Note: the PDK is modified. The flow below ran on ASAP7 with modified .lib files, in which the cells' delays, pin capacitances and power were randomly rescaled. The results are therefore not those of the original ASAP7. The other PDK files (.lef, .gds, wire RC) are unchanged.

## config.mk

```make
export PLATFORM = asap7
export DESIGN_NAME = multi_alarm_clock
export DESIGN_NICKNAME = d
export VERILOG_FILES = /design/src/rtl/multi_alarm_clock.sv
export SDC_FILE = /design/constraint.sdc
export NUM_CORES = 1
export LEC_CHECK = 0
export ABC_CLOCK_PERIOD_IN_PS = 750
export BC_NLDM_LIB_FILES = /design/modified/asap7sc7p5t_AO_RVT_FF_nldm_211120.lib /design/modified/asap7sc7p5t_INVBUF_RVT_FF_nldm_220122.lib /design/modified/asap7sc7p5t_OA_RVT_FF_nldm_211120.lib /design/modified/asap7sc7p5t_SIMPLE_RVT_FF_nldm_211120.lib /design/modified/asap7sc7p5t_SEQ_RVT_FF_nldm_220123.lib
export BUFFER_PORTS_ARGS = -buffer_cell BUFx3_ASAP7_75t_R
export CORE_ASPECT_RATIO = 0.8
export CORE_UTILIZATION = 45
export CORNER = BC
export DETAILED_ROUTE_END_ITERATION = 10
export SYNTH_ARGS = -nofsm -noshare
export SYNTH_HDL_FRONTEND = slang
export SYNTH_SLANG_ARGS = --single-unit
```

## constraint.sdc

```tcl
# times in ps, capacitances in fF
create_clock -name clock -period 750 [get_ports clock]
set_input_delay 37.5 -clock clock [delete_from_list [all_inputs] [get_ports clock]]
set_output_delay 37.5 -clock clock [all_outputs]
set_load 0.5 [all_outputs]
```

## src/rtl/multi_alarm_clock.sv

```systemverilog
// 24-hour clock kept in binary with BCD display outputs, NUM_ALARMS independent
// alarm channels with per-channel snooze, and range-checked time/alarm loads.
module multi_alarm_clock #(
    parameter int unsigned CLK_PER_SEC = 10,
    parameter int unsigned NUM_ALARMS  = 4,
    parameter int unsigned SNOOZE_MIN  = 5,
    parameter int unsigned SEL_W       = (NUM_ALARMS > 1) ? $clog2(NUM_ALARMS) : 1
) (
    input  logic                  clock,
    input  logic                  reset,
    input  logic [1:0]            hou1,
    input  logic [3:0]            hou0,
    input  logic [3:0]            min1,
    input  logic [3:0]            min0,
    input  logic                  loatim,
    input  logic                  loaala,
    input  logic [SEL_W-1:0]      alasel,
    input  logic                  alaon,
    input  logic                  stoala,
    input  logic                  snooze,
    output logic                  alarm,
    output logic [NUM_ALARMS-1:0] alavec,
    output logic [1:0]            houout1,
    output logic [3:0]            houout0,
    output logic [3:0]            minout1,
    output logic [3:0]            minout0,
    output logic [3:0]            secout1,
    output logic [3:0]            secout0,
    output logic                  tick,
    output logic                  lderr
);

    localparam int unsigned    PW         = (CLK_PER_SEC > 1) ? $clog2(CLK_PER_SEC) : 1;
    localparam logic [PW-1:0]  PrescMax   = PW'(CLK_PER_SEC - 1);
    localparam logic [SEL_W:0] NumAlarmsW = (SEL_W + 1)'(NUM_ALARMS);
    localparam logic [6:0]     SnoozeMin  = 7'(SNOOZE_MIN);

    logic [PW-1:0] presc_q, presc_d;
    logic          tick_q, tick_d;
    logic          lderr_q, lderr_d;
    logic [4:0]    hour_q, hour_d;
    logic [5:0]    min_q, min_d, sec_q, sec_d;

    logic [NUM_ALARMS-1:0] ring_q, ring_d, en_q, en_d, pend_q, pend_d;
    logic [4:0] ala_hour_q [NUM_ALARMS];
    logic [4:0] ala_hour_d [NUM_ALARMS];
    logic [5:0] ala_min_q  [NUM_ALARMS];
    logic [5:0] ala_min_d  [NUM_ALARMS];
    logic [4:0] snz_hour_q [NUM_ALARMS];
    logic [4:0] snz_hour_d [NUM_ALARMS];
    logic [5:0] snz_min_q  [NUM_ALARMS];
    logic [5:0] snz_min_d  [NUM_ALARMS];

    logic [5:0] ld_hour, ld_min;
    logic       fields_ok, sel_ok, time_ld, ala_ld, min_evt;
    logic [4:0] nxt_hour, snz_hour_new;
    logic [5:0] nxt_min, snz_min_new;
    logic [6:0] snz_sum;
    logic [NUM_ALARMS-1:0] wr_ch, ala_hit, snz_hit;

    // Load decode; ld_hour is 6 bits so out-of-range digit pairs are caught.
    always_comb begin
        ld_hour   = 6'(hou1) * 6'd10 + 6'(hou0);
        ld_min    = 6'(min1) * 6'd10 + 6'(min0);
        fields_ok = (hou0 <= 4'd9) && (min0 <= 4'd9) && (min1 <= 4'd5) && (ld_hour <= 6'd23);
        sel_ok    = {1'b0, alasel} < NumAlarmsW;
        time_ld   = loatim && fields_ok;
        ala_ld    = loaala && fields_ok && sel_ok;
    end

    always_comb begin
        nxt_min  = (min_q == 6'd59) ? 6'd0 : min_q + 6'd1;
        nxt_hour = hour_q;
        if (min_q == 6'd59) begin
            nxt_hour = (hour_q == 5'd23) ? 5'd0 : hour_q + 5'd1;
        end
        min_evt = tick_q && !time_ld && (sec_q == 6'd59);

        snz_sum      = 7'(min_q) + SnoozeMin;
        snz_min_new  = 6'(snz_sum);
        snz_hour_new = hour_q;
        if (snz_sum >= 7'd60) begin
            snz_min_new  = 6'(snz_sum - 7'd60);
            snz_hour_new = (hour_q == 5'd23) ? 5'd0 : hour_q + 5'd1;
        end
    end

    always_comb begin
        presc_d = (presc_q == PrescMax) ? '0 : presc_q + 1'b1;
        hour_d  = hour_q;
        min_d   = min_q;
        sec_d   = sec_q;
        if (time_ld) begin
            presc_d = '0;
            hour_d  = 5'(ld_hour);
            min_d   = ld_min;
            sec_d   = '0;
        end else if (tick_q) begin
            if (sec_q == 6'd59) begin
                sec_d  = '0;
                min_d  = nxt_min;
                hour_d = nxt_hour;
            end else begin
                sec_d = sec_q + 6'd1;
            end
        end
        tick_d  = (presc_d == PrescMax);
        lderr_d = (loatim && !fields_ok) || (loaala && !(fields_ok && sel_ok));
    end

    // Matches compare against the stored (pre-load) alarm and snooze times.
    always_comb begin
        wr_ch   = '0;
        ala_hit = '0;
        snz_hit = '0;
        for (int i = 0; i < int'(NUM_ALARMS); i++) begin
            wr_ch[i]   = ala_ld && (alasel == SEL_W'(i));
            ala_hit[i] = min_evt && en_q[i] && (nxt_hour == ala_hour_q[i]) &&
                         (nxt_min == ala_min_q[i]);
            snz_hit[i] = min_evt && pend_q[i] && (nxt_hour == snz_hour_q[i]) &&
                         (nxt_min == snz_min_q[i]);
        end
    end

    always_comb begin
        ring_d     = ring_q;
        en_d       = en_q;
        pend_d     = pend_q;
        ala_hour_d = ala_hour_q;
        ala_min_d  = ala_min_q;
        snz_hour_d = snz_hour_q;
        snz_min_d  = snz_min_q;
        for (int i = 0; i < int'(NUM_ALARMS); i++) begin
            if ((wr_ch[i] && !alaon) || stoala) begin
                ring_d[i] = 1'b0;
                pend_d[i] = 1'b0;
            end else if (snooze && ring_q[i]) begin
                ring_d[i]     = 1'b0;
                pend_d[i]     = 1'b1;
                snz_hour_d[i] = snz_hour_new;
                snz_min_d[i]  = snz_min_new;
            end else begin
                if (ala_hit[i] || snz_hit[i]) ring_d[i] = 1'b1;
                if (snz_hit[i]) pend_d[i] = 1'b0;
            end
            if (wr_ch[i]) begin
                ala_hour_d[i] = 5'(ld_hour);
                ala_min_d[i]  = ld_min;
                en_d[i]       = alaon;
            end
        end
    end

    always_ff @(posedge clock or negedge reset) begin
        if (!reset) begin
            presc_q <= '0;
            tick_q  <= 1'b0;
            lderr_q <= 1'b0;
            hour_q  <= '0;
            min_q   <= '0;
            sec_q   <= '0;
            ring_q  <= '0;
            en_q    <= '0;
            pend_q  <= '0;
            for (int i = 0; i < int'(NUM_ALARMS); i++) begin
                ala_hour_q[i] <= '0;
                ala_min_q[i]  <= '0;
                snz_hour_q[i] <= '0;
                snz_min_q[i]  <= '0;
            end
        end else begin
            presc_q    <= presc_d;
            tick_q     <= tick_d;
            lderr_q    <= lderr_d;
            hour_q     <= hour_d;
            min_q      <= min_d;
            sec_q      <= sec_d;
            ring_q     <= ring_d;
            en_q       <= en_d;
            pend_q     <= pend_d;
            ala_hour_q <= ala_hour_d;
            ala_min_q  <= ala_min_d;
            snz_hour_q <= snz_hour_d;
            snz_min_q  <= snz_min_d;
        end
    end

    assign houout1 = 2'(hour_q / 5'd10);
    assign houout0 = 4'(hour_q % 5'd10);
    assign minout1 = 4'(min_q / 6'd10);
    assign minout0 = 4'(min_q % 6'd10);
    assign secout1 = 4'(sec_q / 6'd10);
    assign secout0 = 4'(sec_q % 6'd10);
    assign tick    = tick_q;
    assign lderr   = lderr_q;
    assign alavec  = ring_q;
    assign alarm   = |ring_q;

endmodule
```

## asap7_excerpts/config.mk

```make
# Excerpt of asap7/config.mk
# The design's config.mk overrides what is set with ?=.
export DONT_USE_CELLS          = *x1p*_ASAP7* *xp*_ASAP7*
export DONT_USE_CELLS          += SDF* ICG*
export PLACE_DENSITY ?= 0.60
export MIN_ROUTING_LAYER       ?= M2
export MIN_CLK_ROUTING_LAYER   ?= M4
export MAX_ROUTING_LAYER       ?= M7
```

## asap7_excerpts/tech.lef

```lef
# Excerpt of asap7/lef/asap7_tech_1x_201209.lef
LAYER M2
  TYPE ROUTING ;
  DIRECTION HORIZONTAL ;
  WIDTH 0.018 ;
  PITCH 0.045 0.036 ;
END M2
LAYER M3
  TYPE ROUTING ;
  DIRECTION VERTICAL ;
  PITCH 0.036 ;
  WIDTH 0.018 ;
END M3
LAYER M4
  TYPE ROUTING ;
  DIRECTION HORIZONTAL ;
  PITCH 0.048 ;
  WIDTH 0.024 ;
END M4
LAYER M5
  TYPE ROUTING ;
  DIRECTION VERTICAL ;
  PITCH 0.048 ;
  WIDTH 0.024 ;
END M5
LAYER M6
  TYPE ROUTING ;
  DIRECTION HORIZONTAL ;
  PITCH 0.064 ;
  WIDTH 0.032 ;
END M6
LAYER M7
  TYPE ROUTING ;
  DIRECTION VERTICAL ;
  PITCH 0.064 ;
  WIDTH 0.032 ;
  TYPE ROUTING ;
  DIRECTION VERTICAL ;
END M7
# Excerpt of asap7/lef/asap7sc7p5t_28_R_1x_220121a.lef
SITE asap7sc7p5t
  CLASS CORE ;
  SIZE 0.054 BY 0.270 ;
END asap7sc7p5t
```

## asap7_excerpts/setRC.tcl

```tcl
# Excerpt of asap7/setRC.tcl
# Resistance in kohm and capacitance in fF, per um of wire. Final timing uses extracted values instead.
set_layer_rc -layer M2 -resistance 4.62311E-02 -capacitance 1.84542E-01
set_layer_rc -layer M3 -resistance 3.63251E-02 -capacitance 1.53955E-01
set_layer_rc -layer M4 -resistance 2.03083E-02 -capacitance 1.89434E-01
set_layer_rc -layer M5 -resistance 1.93005E-02 -capacitance 1.71593E-01
set_layer_rc -layer M6 -resistance 1.18619E-02 -capacitance 1.76146E-01
set_layer_rc -layer M7 -resistance 1.25311E-02 -capacitance 1.47030E-01
set_wire_rc -signal -resistance 3.23151E-02 -capacitance 1.73323E-01
set_wire_rc -clock -resistance 5.13971E-02 -capacitance 1.44549E-01
```

## asap7_excerpts/modified/cells.lib

```liberty
/* modified .lib: these are not the original PDK's values */
/* An excerpt, not the whole library; the values are the modified ones that the flow read. Cells:
   for some kinds of gate, the type with the most instances after synthesis. Some cells of the worst
   setup path after synthesis are included. Delay tables are given for some arcs of that path, cut
   to the rows and columns near its slews and loads. Where several tables fit an arc's edges, the
   slowest sets its delay; tables that set no delay on this path are left out. The other tables are
   samples, cut to their first index points. Units and nominal conditions, the same in each file,
   are given once. Other cells, attributes and tables are omitted. */
/* /design/modified/asap7sc7p5t_AO_RVT_FF_nldm_211120.lib (modified) */
library (asap7sc7p5t_AO_RVT_FF_nldm_211120) {
  delay_model : table_lookup;
  capacitive_load_unit (1,ff);
  leakage_power_unit : "1pW";
  time_unit : "1ps";
  voltage_unit : "1V";
  nom_voltage : 0.77;
  lu_table_template (delay_template_7x7_x1) {
    variable_1 : input_net_transition;
    variable_2 : total_output_net_capacitance;
  }
  cell (AO21x1_ASAP7_75t_R) {
    area : 0.08748;
    leakage_power () {
      value : 75.4539;
    }
    pin (Y) {
      direction : output;
      function : "(A1 * A2) + (B)";
      timing () {
        related_pin : "A1";
        timing_sense : positive_unate;
        timing_type : combinational;
        cell_rise (delay_template_7x7_x1) {
          index_1 ("5, 10, 20");
          index_2 ("0.72, 1.44, 2.88");
          values ( \
            "14.6435, 17.345, 22.1836", \
            "15.6862, 18.392, 23.2243", \
            "17.4126, 20.1679, 25.0515" \
          );
        }
      }
    }
    pin (A1) {
      direction : input;
      capacitance : 0.483606;
    }
    pin (A2) {
      direction : input;
      capacitance : 0.494655;
    }
    pin (B) {
      direction : input;
      capacitance : 0.494881;
    }
  }
}
/* /design/modified/asap7sc7p5t_INVBUF_RVT_FF_nldm_220122.lib (modified) */
library (asap7sc7p5t_INVBUF_RVT_FF_nldm_211120) {
  lu_table_template (delay_template_7x7_x1) {
    variable_1 : input_net_transition;
    variable_2 : total_output_net_capacitance;
  }
  cell (BUFx2_ASAP7_75t_R) {
    area : 0.0729;
    leakage_power () {
      value : 113.942;
    }
    pin (Y) {
      direction : output;
      function : "A";
      timing () {
        related_pin : "A";
        timing_sense : positive_unate;
        timing_type : combinational;
        cell_fall (delay_template_7x7_x1) {
          index_1 ("10, 20, 40");
          index_2 ("5.76, 11.52");
          values ( \
            "23.5551, 31.3277", \
            "27.0685, 34.7939", \
            "32.6832, 40.5101" \
          );
        }
      }
    }
    pin (A) {
      direction : input;
      capacitance : 0.507797;
    }
  }
  cell (INVx1_ASAP7_75t_R) {
    area : 0.04374;
    leakage_power () {
      value : 30.3331;
    }
    pin (Y) {
      direction : output;
      function : "!A";
      timing () {
        related_pin : "A";
        timing_sense : negative_unate;
        timing_type : combinational;
        cell_rise (delay_template_7x7_x1) {
          index_1 ("5, 10, 20");
          index_2 ("0.72, 1.44, 2.88");
          values ( \
            "8.4943, 11.7241, 18.0487", \
            "10.9116, 14.4745, 20.7705", \
            "14.3325, 19.0651, 26.5226" \
          );
        }
      }
    }
    pin (A) {
      direction : input;
      capacitance : 0.64953;
    }
  }
}
/* /design/modified/asap7sc7p5t_OA_RVT_FF_nldm_211120.lib (modified) */
library (asap7sc7p5t_OA_RVT_FF_nldm_211120) {
  lu_table_template (delay_template_7x7_x1) {
    variable_1 : input_net_transition;
    variable_2 : total_output_net_capacitance;
  }
  cell (OA21x2_ASAP7_75t_R) {
    area : 0.10206;
    leakage_power () {
      value : 178.773;
    }
    pin (Y) {
      direction : output;
      function : "(A1 * B) + (A2 * B)";
      timing () {
        related_pin : "B";
        timing_sense : positive_unate;
        timing_type : combinational;
        when : "(A1 * !A2)";
        cell_rise (delay_template_7x7_x1) {
          index_1 ("10, 20, 40");
          index_2 ("1.44, 2.88");
          values ( \
            "17.1387, 19.688", \
            "18.9316, 21.4773", \
            "21.713, 24.3251" \
          );
        }
      }
    }
    pin (A1) {
      direction : input;
      capacitance : 0.643091;
    }
    pin (A2) {
      direction : input;
      capacitance : 0.67443;
    }
    pin (B) {
      direction : input;
      capacitance : 0.661774;
    }
  }
}
/* /design/modified/asap7sc7p5t_SIMPLE_RVT_FF_nldm_211120.lib (modified) */
library (asap7sc7p5t_SIMPLE_RVT_FF_nldm_250407) {
  lu_table_template (delay_template_7x7) {
    variable_1 : input_net_transition;
    variable_2 : total_output_net_capacitance;
  }
  power_lut_template (power_template_7x7) {
    variable_1 : input_transition_time;
    variable_2 : total_output_net_capacitance;
  }
  cell (AND2x2_ASAP7_75t_R) {
    area : 0.08748;
    cell_leakage_power : 85.9061;
    leakage_power () {
      value : 85.9061;
    }
    pin (Y) {
      direction : output;
      function : "(A * B)";
      timing () {
        related_pin : "A";
        timing_sense : positive_unate;
        timing_type : combinational;
        cell_rise (delay_template_7x7) {
          index_1 ("5, 10, 20");
          index_2 ("1.44, 2.88");
          values ( \
            "14.22, 16.6549", \
            "15.1692, 17.6017", \
            "16.8631, 19.3085" \
          );
        }
      }
    }
    pin (A) {
      direction : input;
      capacitance : 0.452422;
    }
    pin (B) {
      direction : input;
      capacitance : 0.461609;
    }
  }
  cell (MAJx2_ASAP7_75t_R) {
    area : 0.13122;
    cell_leakage_power : 194.603;
    leakage_power () {
      value : 194.603;
    }
    pin (Y) {
      direction : output;
      function : "(A * B) + (A * C) + (B * C)";
      timing () {
        related_pin : "C";
        timing_sense : positive_unate;
        timing_type : combinational;
        when : "(!A * B)";
        cell_fall (delay_template_7x7) {
          index_1 ("10, 20, 40");
          index_2 ("2.88, 5.76");
          values ( \
            "30.3881, 35.8506", \
            "33.5562, 39.0217", \
            "38.7661, 44.33" \
          );
        }
      }
    }
    pin (A) {
      direction : input;
      capacitance : 0.528071;
    }
    pin (B) {
      direction : input;
      capacitance : 1.00056;
    }
    pin (C) {
      direction : input;
      capacitance : 0.861648;
    }
  }
  cell (NAND2x1_ASAP7_75t_R) {
    area : 0.08748;
    cell_leakage_power : 89.818;
    leakage_power () {
      value : 89.818;
    }
    pin (Y) {
      direction : output;
      function : "(!A) + (!B)";
      timing () {
        related_pin : "B";
        timing_sense : negative_unate;
        timing_type : combinational;
        cell_rise (delay_template_7x7) {
          index_1 ("10, 20, 40");
          index_2 ("0.72, 1.44");
          values ( \
            "13.6568, 17.3537", \
            "17.5809, 22.47", \
            "23.327, 29.7325" \
          );
        }
      }
      internal_power () {
        related_pin : "B";
        rise_power (power_template_7x7) {
          index_1 ("5, 10");
          index_2 ("0.72, 1.44");
          values ( \
            "0.261582, 0.285994", \
            "0.238578, 0.259758" \
          );
        }
      }
    }
    pin (A) {
      direction : input;
      capacitance : 0.981872;
    }
    pin (B) {
      direction : input;
      capacitance : 0.9833;
    }
  }
  cell (NOR2x1_ASAP7_75t_R) {
    area : 0.08748;
    cell_leakage_power : 45.8729;
    leakage_power () {
      value : 45.8729;
    }
    pin (Y) {
      direction : output;
      function : "(!A * !B)";
      timing () {
        related_pin : "A";
        timing_sense : negative_unate;
        timing_type : combinational;
        cell_rise (delay_template_7x7) {
          index_1 ("5, 10");
          index_2 ("0.72, 1.44, 2.88");
          values ( \
            "7.75681, 9.91643, 14.1404", \
            "9.1501, 11.3786, 15.6237" \
          );
        }
      }
    }
    pin (A) {
      direction : input;
      capacitance : 0.882446;
    }
    pin (B) {
      direction : input;
      capacitance : 0.894394;
    }
  }
  cell (OR3x1_ASAP7_75t_R) {
    area : 0.08748;
    cell_leakage_power : 65.526;
    leakage_power () {
      value : 65.526;
    }
    pin (Y) {
      direction : output;
      function : "(A) + (B) + (C)";
    }
    pin (A) {
      direction : input;
      capacitance : 0.53603;
    }
    pin (B) {
      direction : input;
      capacitance : 0.502813;
    }
    pin (C) {
      direction : input;
      capacitance : 0.52994;
    }
  }
  cell (OR5x1_ASAP7_75t_R) {
    area : 0.11664;
    pin (Y) {
      direction : output;
      function : "(A) + (B) + (C) + (D) + (E)";
      timing () {
        related_pin : "E";
        timing_sense : positive_unate;
        timing_type : combinational;
        cell_fall (delay_template_7x7) {
          index_1 ("20, 40");
          index_2 ("0.72, 1.44");
          values ( \
            "34.4743, 37.7074", \
            "36.8995, 40.1477" \
          );
        }
      }
    }
    pin (A) {
      direction : input;
      capacitance : 0.465219;
    }
    pin (B) {
      direction : input;
      capacitance : 0.428432;
    }
    pin (C) {
      direction : input;
      capacitance : 0.426789;
    }
    pin (D) {
      direction : input;
      capacitance : 0.427122;
    }
    pin (E) {
      direction : input;
      capacitance : 0.460552;
    }
  }
  cell (TIEHIx1_ASAP7_75t_R) {
    area : 0.04374;
    cell_leakage_power : 1.07241;
    leakage_power () {
      value : 1.07241;
    }
    pin (H) {
      direction : output;
      function : "1";
    }
  }
  cell (XNOR2x1_ASAP7_75t_R) {
    area : 0.17496;
    pin (Y) {
      direction : output;
      function : "(A * B) + (!A * !B)";
      timing () {
        related_pin : "B";
        timing_sense : positive_unate;
        timing_type : combinational;
        when : "A";
        cell_fall (delay_template_7x7) {
          index_1 ("20, 40");
          index_2 ("0.72, 1.44, 2.88, 5.76");
          values ( \
            "24.9448, 27.4234, 31.9492, 40.4867", \
            "31.0287, 33.584, 38.1585, 46.7447" \
          );
        }
      }
    }
    pin (A) {
      direction : input;
      capacitance : 1.36179;
    }
    pin (B) {
      direction : input;
      capacitance : 1.37638;
    }
  }
  cell (XNOR2x2_ASAP7_75t_R) {
    area : 0.16038;
    cell_leakage_power : 189.869;
    leakage_power () {
      value : 189.869;
    }
    pin (Y) {
      direction : output;
      function : "(A * B) + (!A * !B)";
      internal_power () {
        related_pin : "B";
        rise_power (power_template_7x7) {
          index_1 ("5, 10, 20");
          index_2 ("1.44, 2.88, 5.76");
          values ( \
            "1.7297, 1.757, 1.78016", \
            "1.71318, 1.73884, 1.76342", \
            "1.70316, 1.72934, 1.75415" \
          );
        }
      }
    }
    pin (A) {
      direction : input;
      capacitance : 0.876614;
    }
    pin (B) {
      direction : input;
      capacitance : 0.821615;
    }
  }
}
/* /design/modified/asap7sc7p5t_SEQ_RVT_FF_nldm_220123.lib (modified) */
library (asap7sc7p5t_SEQ_RVT_FF_nldm_220123) {
  lu_table_template (delay_template_7x7) {
    variable_1 : input_net_transition;
    variable_2 : total_output_net_capacitance;
  }
  power_lut_template (passive_power_template_7x1) {
    variable_1 : input_transition_time;
  }
  cell (DFFASRHQNx1_ASAP7_75t_R) {
    area : 0.37908;
    leakage_power () {
      value : 160.164;
    }
    pin (QN) {
      direction : output;
      function : "IQN";
      timing () {
        related_pin : "CLK";
        timing_sense : non_unate;
        timing_type : rising_edge;
        cell_rise (delay_template_7x7) {
          index_1 ("5, 10");
          index_2 ("0.72, 1.44, 2.88");
          values ( \
            "44.3327, 48.571, 55.5665", \
            "46.1508, 50.4012, 57.4001" \
          );
        }
      }
    }
    pin (CLK) {
      direction : input;
      capacitance : 0.483026;
      internal_power () {
        when : "(!D * !RESETN * !SETN * !QN)";
        rise_power (passive_power_template_7x1) {
          index_1 ("5, 10, 20");
          values ( \
            "0.411435, 0.405482, 0.399716" \
          );
        }
      }
    }
    pin (D) {
      direction : input;
      capacitance : 0.598492;
    }
    pin (RESETN) {
      direction : input;
      capacitance : 0.770793;
    }
    pin (SETN) {
      direction : input;
      capacitance : 1.11788;
    }
    ff (IQN,IQNN) {
      clear : "!SETN";
      clocked_on : "CLK";
      next_state : "!D";
      preset : "!RESETN";
    }
  }
}
```

Results with the modified .lib:
* Yosys cells after proc, flatten, opt, wreduce, memory -nomap -nowiden
Index checks and enable logic that the tools add are counted.
** Cells by class
- Add/sub/neg operators :: 8
- $mul :: 2
- Divide/modulo/power cells :: 6
- Order comparisons :: 5
- Equality and inequality tests :: 24
- Multiplexer cells :: 40
- Bitwise gates (word level) :: 4
- Reductions and logical operators :: 74
** Operators with widths (number)
- equality test 6 bit :: 8
- two-way mux 6 bit :: 8
- logical AND 1 bit :: 45
- equality test 5 bit :: 8
- two-way mux 5 bit :: 6
- two-way mux 1 bit :: 24
- nonzero test 3 bit :: 8
- adder 6 x 1 -> 6 bit (second input constant) :: 2
- adder 6 x 4 -> 6 bit :: 2
- divider 6 x 4 -> 6 bit (second input constant) :: 2
- equality test 6 bit (second input constant) :: 2
- modulo 6 x 4 -> 6 bit (second input constant) :: 2
- AND reduction 2 bit :: 5
- logical OR 1 bit :: 9
- equality test 4 bit (second input constant) :: 2
- <= comparator 4 bit (second input constant) :: 2
- two-way mux 4 bit :: 2
- adder 6 x 3 -> 7 bit (second input constant) :: 1
- greater-or-equal comparator 7 x 6 -> 1 bit (second input constant) :: 1
- <= comparator 6 x 5 -> 1 bit (second input constant) :: 1
- subtractor 6 bit (second input constant) :: 1
- adder 5 x 1 -> 5 bit (second input constant) :: 1
- divider 5 x 4 -> 5 bit (second input constant) :: 1
- equality test 5 bit (second input constant) :: 1
- 12 further kinds :: 19
** Storage, ports and cells
- Flip-flop bits (word level) :: 123
- Input bits :: 23
- Output and inout bits :: 29

* Depth between registers and ports, before layout
- Depth in word-level cells :: 15
- Mapped depth :: 11

* Least setup slack after synthesis
No wires, ideal clock.
- Path kind :: in2reg
- Start :: input hou1[0]
- End :: register snz_min_q[0] in the netlist's numbering
- Library setup time :: 17.6 ps
- Data arrival time :: 322.3 ps
- Data required time :: 732.4 ps
- Slack :: 410.1 ps
- Stages :: 11
- Path through :: NAND2x1 FAx1 XNOR2x1 XNOR2x1 MAJx2 OR5x1 BUFx3 OA21x2 BUFx2 NAND2x1 OA21x2
** On the way
- Cells in the longest elaborated chain, start to end :: 10
** Ends and longest elaborated chain
- from (decl) :: line 11 : input logic [1:0] hou1,
- multiplier 2 x 3 -> 5 bit :: line 63 : ld_hour = 6'(hou1) * 6'd10 + 6'(hou0);
- adder 6 x 4 -> 6 bit :: line 63
- <= comparator 6 x 5 -> 1 bit :: line 65 : fields_ok = (hou0 <= 4'd9) && (min0 <= 4'd9) && (min1 <= 4'd5) && (ld_hour <= 6'd23);
- logical AND 1 bit :: line 65
- logical AND 1 bit :: line 68 : ala_ld = loaala && fields_ok && sel_ok;
- logical AND 1 bit :: line 117 : wr_ch[i] = ala_ld && (alasel == SEL_W'(i));
- logical AND 1 bit :: line 134 : if ((wr_ch[i] && !alaon) || stoala) begin
- logical OR 1 bit :: line 134
- NOT 1 bit (no source line)
- AND reduction 2 bit (no source line)
- to (signal assigned) :: line 184 : snz_min_q <= snz_min_d;
- to (decl) :: line 51 : logic [5:0] snz_min_q [NUM_ALARMS];
No other way between the ends.
A chain may end at the register's enable or synchronous reset.

* Worst setup path after layout
- Start :: register min_q[3]
- End :: register ring_q[0], in the netlist alavec[0]
** On the way
- Cells in the longest elaborated chain, start to end :: 7
- Elaborated cells between the ends (all ways) :: 14
- Those cells by class :: add/sub (1); eq/ne (5); mux (2); reduce/logical (6)
** Ends and longest elaborated chain
- from (decl) :: line 42 : logic [5:0] min_q, min_d, sec_q, sec_d;
- from (signal assigned) :: line 176 : min_q <= min_d;
- parallel branches: the longest is 5 deep, another holds adder 6 x 1 -> 6 bit
- logical OR 1 bit (*) :: line 143 : if (ala_hit[i] || snz_hit[i]) ring_d[i] = 1'b1;
- nonzero test 3 bit (no source line) (*)
- to (signal assigned) :: line 178 : ring_q <= ring_d;
- to (decl) :: line 44 : logic [NUM_ALARMS-1:0] ring_q, ring_d, en_q, en_d, pend_q, pend_d;
Every way passes the cells marked *.

* Cells and area after synthesis, for the excerpt's cell types
** Instances and area
- DFFASRHQNx1 :: number 123, area of all instances 46.627 sq um
- NAND2x1 :: number 94, area of all instances 8.223 sq um
- OA21x2 :: number 80, area of all instances 8.165 sq um
- AO21x1 :: number 76, area of all instances 6.648 sq um
- INVx1 :: number 69, area of all instances 3.018 sq um
- BUFx2 :: number 61, area of all instances 4.447 sq um
- XNOR2x2 :: number 59, area of all instances 9.462 sq um
- AND2x2 :: number 57, area of all instances 4.986 sq um
- OR3x1 :: number 40, area of all instances 3.499 sq um
- NOR2x1 :: number 31, area of all instances 2.712 sq um
- MAJx2 :: number 7, area of all instances 0.919 sq um
- OR5x1 :: number 7, area of all instances 0.816 sq um
- XNOR2x1 :: number 4, area of all instances 0.700 sq um
- TIEHIx1 :: number 1, area of all instances 0.044 sq um
- types not in the excerpt (32) :: number 248, area of all instances 30.851 sq um
- all cells :: number 957, area of all instances 131.118 sq um

* Cell delays on the worst setup path before layout
No wires, ideal clock.
** Start of the path
- Path kind :: in2reg
- Arrival at the input port :: 37.5 ps
** Arc by arc
- NAND2x1 :: timing arc A to Y, edges fall to rise, input transition 0.0 ps, fanout 1, load 1.32 fF, arc delay 13.6 ps, arrival at the output 51.1 ps
- FAx1 :: timing arc CI to CON, edges rise to fall, input transition 21.4 ps, fanout 1, load 1.38 fF, arc delay 24.1 ps, arrival at the output 75.2 ps
- XNOR2x1 :: timing arc B to Y, edges fall to fall, input transition 33.0 ps, fanout 1, load 1.38 fF, arc delay 31.2 ps, arrival at the output 106.4 ps
- XNOR2x1 :: timing arc B to Y, edges fall to fall, input transition 22.7 ps, fanout 6, load 3.91 fF, arc delay 35.8 ps, arrival at the output 142.3 ps
- MAJx2 :: timing arc C to Y, edges fall to fall, input transition 35.1 ps, fanout 9, load 5.03 fF, arc delay 41.6 ps, arrival at the output 183.9 ps
- OR5x1 :: timing arc E to Y, edges fall to fall, input transition 22.8 ps, fanout 1, load 0.61 fF, arc delay 34.3 ps, arrival at the output 218.2 ps
- BUFx3 :: timing arc A to Y, edges fall to fall, input transition 11.0 ps, fanout 8, load 6.23 fF, arc delay 21.1 ps, arrival at the output 239.3 ps
- OA21x2 :: timing arc A2 to Y, edges fall to fall, input transition 15.2 ps, fanout 5, load 2.30 fF, arc delay 21.3 ps, arrival at the output 260.6 ps
- BUFx2 :: timing arc A to Y, edges fall to fall, input transition 10.3 ps, fanout 10, load 7.14 fF, arc delay 25.5 ps, arrival at the output 286.1 ps
- NAND2x1 :: timing arc B to Y, edges fall to rise, input transition 23.1 ps, fanout 1, load 0.66 fF, arc delay 18.0 ps, arrival at the output 304.1 ps
- OA21x2 :: timing arc B to Y, edges rise to rise, input transition 25.4 ps, fanout 1, load 0.60 fF, arc delay 18.2 ps, arrival at the output 322.3 ps
** End of the path
- Data arrival time :: 322.3 ps
- Data required time :: 732.4 ps
- Slack :: 410.1 ps

Results with the modified .lib:
==> parameters.txt <==
Parameter                              Value

Floorplanning
  CORE AREA    approximately 290 sq um
  Initial cell density of the core    a little under half
  Io pins    52
  Rows    56
  Area of the die    approximately 360 sq um
  Vert. Die Dim    17.3 microns
  Die X    between 20 and 25 microns

CTS
  Hold bufs inserted after CTS    13
  Buffer depth of the longest clock path    2
  Cts repair resizes    0
  TritonCTS clock tree    built
  Sink count of the clock tree    123
  Root buffer selected by CTS    BUFx4
  Number of buffers added for setup after CTS    0
  Total number of H-tree levels    4
  Clock latency reported for the late side of the worst-skew pair    between 70 and 80 ps
  Number of buffers added by the clock tree synthesis step    17
  Reg clk slew, reported paths    about 13 ps

Power and ir drop
  Clock group share of total power    roughly a fifth
  Power Density    roughly 8000 nW/um^2
  Gate power share    between 40 and 50%
  Net switching power of the design    a little over 0.0004 W
  Pleak    roughly 96 nW
  Switching power share of the total    between 30% and 40%
  Internal Power    0.000773 W
  VDD IR max    around 1.8 mV
  Sequential fraction of design power    between 30% and 40%

Global routing
  Pin count of the biggest net entering global routing    67
  Global routing usage summed across all routing layers    between 10% and 20%
  Number of global-route vias before repair    between 8k and 9k
  Wire length of the first global-routing pass    roughly 4800 microns
  GR Overflow Total    0

Yosys
  Prevailing post-synth register cell    DFFASRHQNx1
  Average instance area after synthesis    approximately 0.14 sq um
  Instance count of the mapped netlist    957
  Synth async-reset ratio    100%
  Post-synthesis cell area    approximately 130 sq um
  Seq cells post-synth    roughly 120
  Portion of the post-synthesis area used by sequential elements    a little over a third
  Warnings, synthesis    1
  Count of cell types in the netlist    46

Placement
  Port-buffer cells    49
  Routability cong.    roughly 0.60
  Placed instance area    roughly 140 sq um
  Half-perimeter wire length after placement    about 2300 microns

Worst setup path
  Critical path buffers and inverters    1
  Startpoint type of the worst setup path    register
  Crit Path Max Fanout    25
  Critical path endpoint category    register
  Worst path cell trace    INVx1 > AND4x1 > AO22x1 > XOR2x2 > AND5x1 > AO31x2 > OA211x2
  Kind of critical path    reg2reg
  Worst EP required    801 ps
  Largest stage delay on the critical path    approximately 110 ps
  CP max-delay cell    DFFASRHQNx1
  CP arrival    approximately 560 ps
  Largest delay share family, worst path    compound AO/OA/AOI/OAI gates

Timing
  TNS Setup    0 ps
  Worst rel slew slack    roughly two fifths
  # setup viols final    0
  Final hold violation count    0
  Unrepaired setup endpoints after global routing    no
  Upper clock frequency limit    between 1.5 and 2 GHz
  Measured slew at the worst slew-check pin    roughly 190 ps
  Final critical-path share of the clock period    approximately 68%
  Final critical-path required period    roughly 510 ps
  Total count of max-transition violations in the final report    0
  Largest clock skew in the final design    approximately 6 ps

Route
  Average wire per standard cell    2.66 microns
  Final Routed Wirelength    ~3200 microns
  Detail Route Antenna Nets    0
  Post-route DRC    0
  Via density    7.93
  1st-iter DRT viols    ~270
  Vias after detailed routing    approximately 9.7k
  First-pass iteration count of the detailed router    4

Finish
  Area of the multi-input gates    about 76 sq um
  Layout Area Growth over Synthesis    10.1%
  # diodes    0
  Post-layout net count    ~1.1k
  Most frequent cells in the layout    DFFASRHQNx1, TIEHIx1, NAND2x1
  # fillers    1,552
  Flip-flop and latch area    around 47 sq um
  Share of final-layout standard cells stronger than drive strength 1    between 30% and 40%
  Post-route cell area    about 140 sq um

Job
  Total of max-cap violations    0

Status
  Status    finished, final reports clean

Hold path
  Path class of the lowest-slack min-delay path    in2reg
==> final cells by class <==
type                    count  share of cell area (%)
multi-input cells         691                    52.4
flip-flops and latches    123                    32.3
well taps                 112                    2.26
clock buffers              17                    2.33
inverters                  70                    2.13
repair buffers             67                    3.92
tie cells                 125                    3.79
clock inverters            14                   0.838
==> synthesized netlist by cell type (4+ instances only) <==
library cell / count / area share (%)
BUFx3: 4 / 0.27
OA21x2: 80 / 6.2
AND4x1: 13 / 1.0
NAND3x1: 5 / 0.61
NOR2x1: 31 / 2.1
OR3x1: 40 / 2.7
AOI211x1: 6 / 0.80
OR2x2: 19 / 1.3
AND5x1: 16 / 1.4
AO221x1: 9 / 1.0
NAND2x1: 94 / 6.3
AO21x1: 76 / 5.1
OR5x1: 7 / 0.62
AND3x1: 28 / 1.9
OR4x1: 8 / 0.62
XNOR2x1: 4 / 0.53
DFFASRHQNx1: 123 / 36
XOR2x2: 27 / 3.3
MAJx2: 7 / 0.70
AO22x1: 4 / 0.40
OAI21x1: 18 / 1.6
AND2x2: 57 / 3.8
XNOR2x2: 59 / 7.2
AO32x1: 9 / 0.80
BUFx2: 61 / 3.4
INVx1: 69 / 2.3
OA211x2: 21 / 1.9
AOI21x1: 24 / 2.1
==> power groups by stage <==
stage,registers [W],clock network (W),logic [W]
2_1_floorplan,0.000359,0,0.000508
3_3_place_gp,0.000405,0,0.000554
3_5_place_dp,0.000404,0,0.000554
4_1_cts,0.000398,0.000223,0.000558
5_1_grt,0.000403,0.000232,0.000579
6_report,0.000400,0.000220,0.000560
==> worst reg2reg max path: stages (launching register included) <==
cell and delay [ps]:
DFFASRHQNx1 110, INVx1 101, AND4x1 72, AO22x1 80
XOR2x2 63, AND5x1 26, AO31x2 19, OA211x2 19
==> flip-flops by register name, summed over array words and instances (netlist names) <==
| signal | count |
|---|---|
| ala_min_q | 24 |
| presc_q | 4 |
| hour_q | 5 |
| ala_hour_q | 20 |
| en_q | 4 |
| alavec | 4 |
| min_q | 6 |
| snz_hour_q | 20 |
| snz_min_q | 24 |
| tick | 1 |
| pend_q | 4 |
| lderr | 1 |
| sec_q | 6 |
==> kinds of logic (layout without fill, tap and decap cells) <==
group	count (synthesis)	in the layout	share of synthesized area, %
and+or+nand+nor	324	324	22.9
DFF	123	123	35.6
adders and majority gates	10	10	1.17
other	2	125	0.0667
buffers and inverters	141	168	6.61
xor gates and xnor gates	91	91	11.2
AOI/OAI and AO/OA	266	266	22.5
==> metrics by stage <==
stage                     hold WS (ps)  total power (W)  utilization (%)  std cells  setup WS [ps]
after floorplan                   17.2         0.000866                -       1080            410
after global placement            45.1         0.000958             48.3       1174            264
after detailed placement          45.5         0.000959             48.3       1174            255
after CTS                         3.45          0.00118             50.2       1218            248
after global routing              4.44          0.00121             50.2       1219            226
final                             8.59          0.00118             50.2       1219            241
==> final timing paths <==
| check | start | end | slack [ps] | cells after the start |
|---|---|---|---|---|
| min in group asynchronous | reset | lderr | 11 | 3 |
| max | min_q[3] | alavec[0] | 241 | 7 |
| min | loatim | lderr | 9 | 4 |
| min reg2reg | pend_q[2] | pend_q[2] | 46 | 1 |
| max reg2reg | min_q[3] | alavec[0] | 241 | 7 |
| max in group asynchronous | reset | snz_hour_q[11] | 600 | 4 |
==> per-layer routing <==
metal  wire, microns  share of wire (%)  GRT usage, %  vias to the layer above
M7                 0                  0             0                        -
M1                 -                  -             -                     3427
M5                51                1.6          1.98                        0
M2              1400                 43          29.2                     5515
M4               274                8.5          2.32                       77
M6                 0                  0             0                        0
M3              1520                 47          19.9                      652
(Power assumes the default switching activity.)
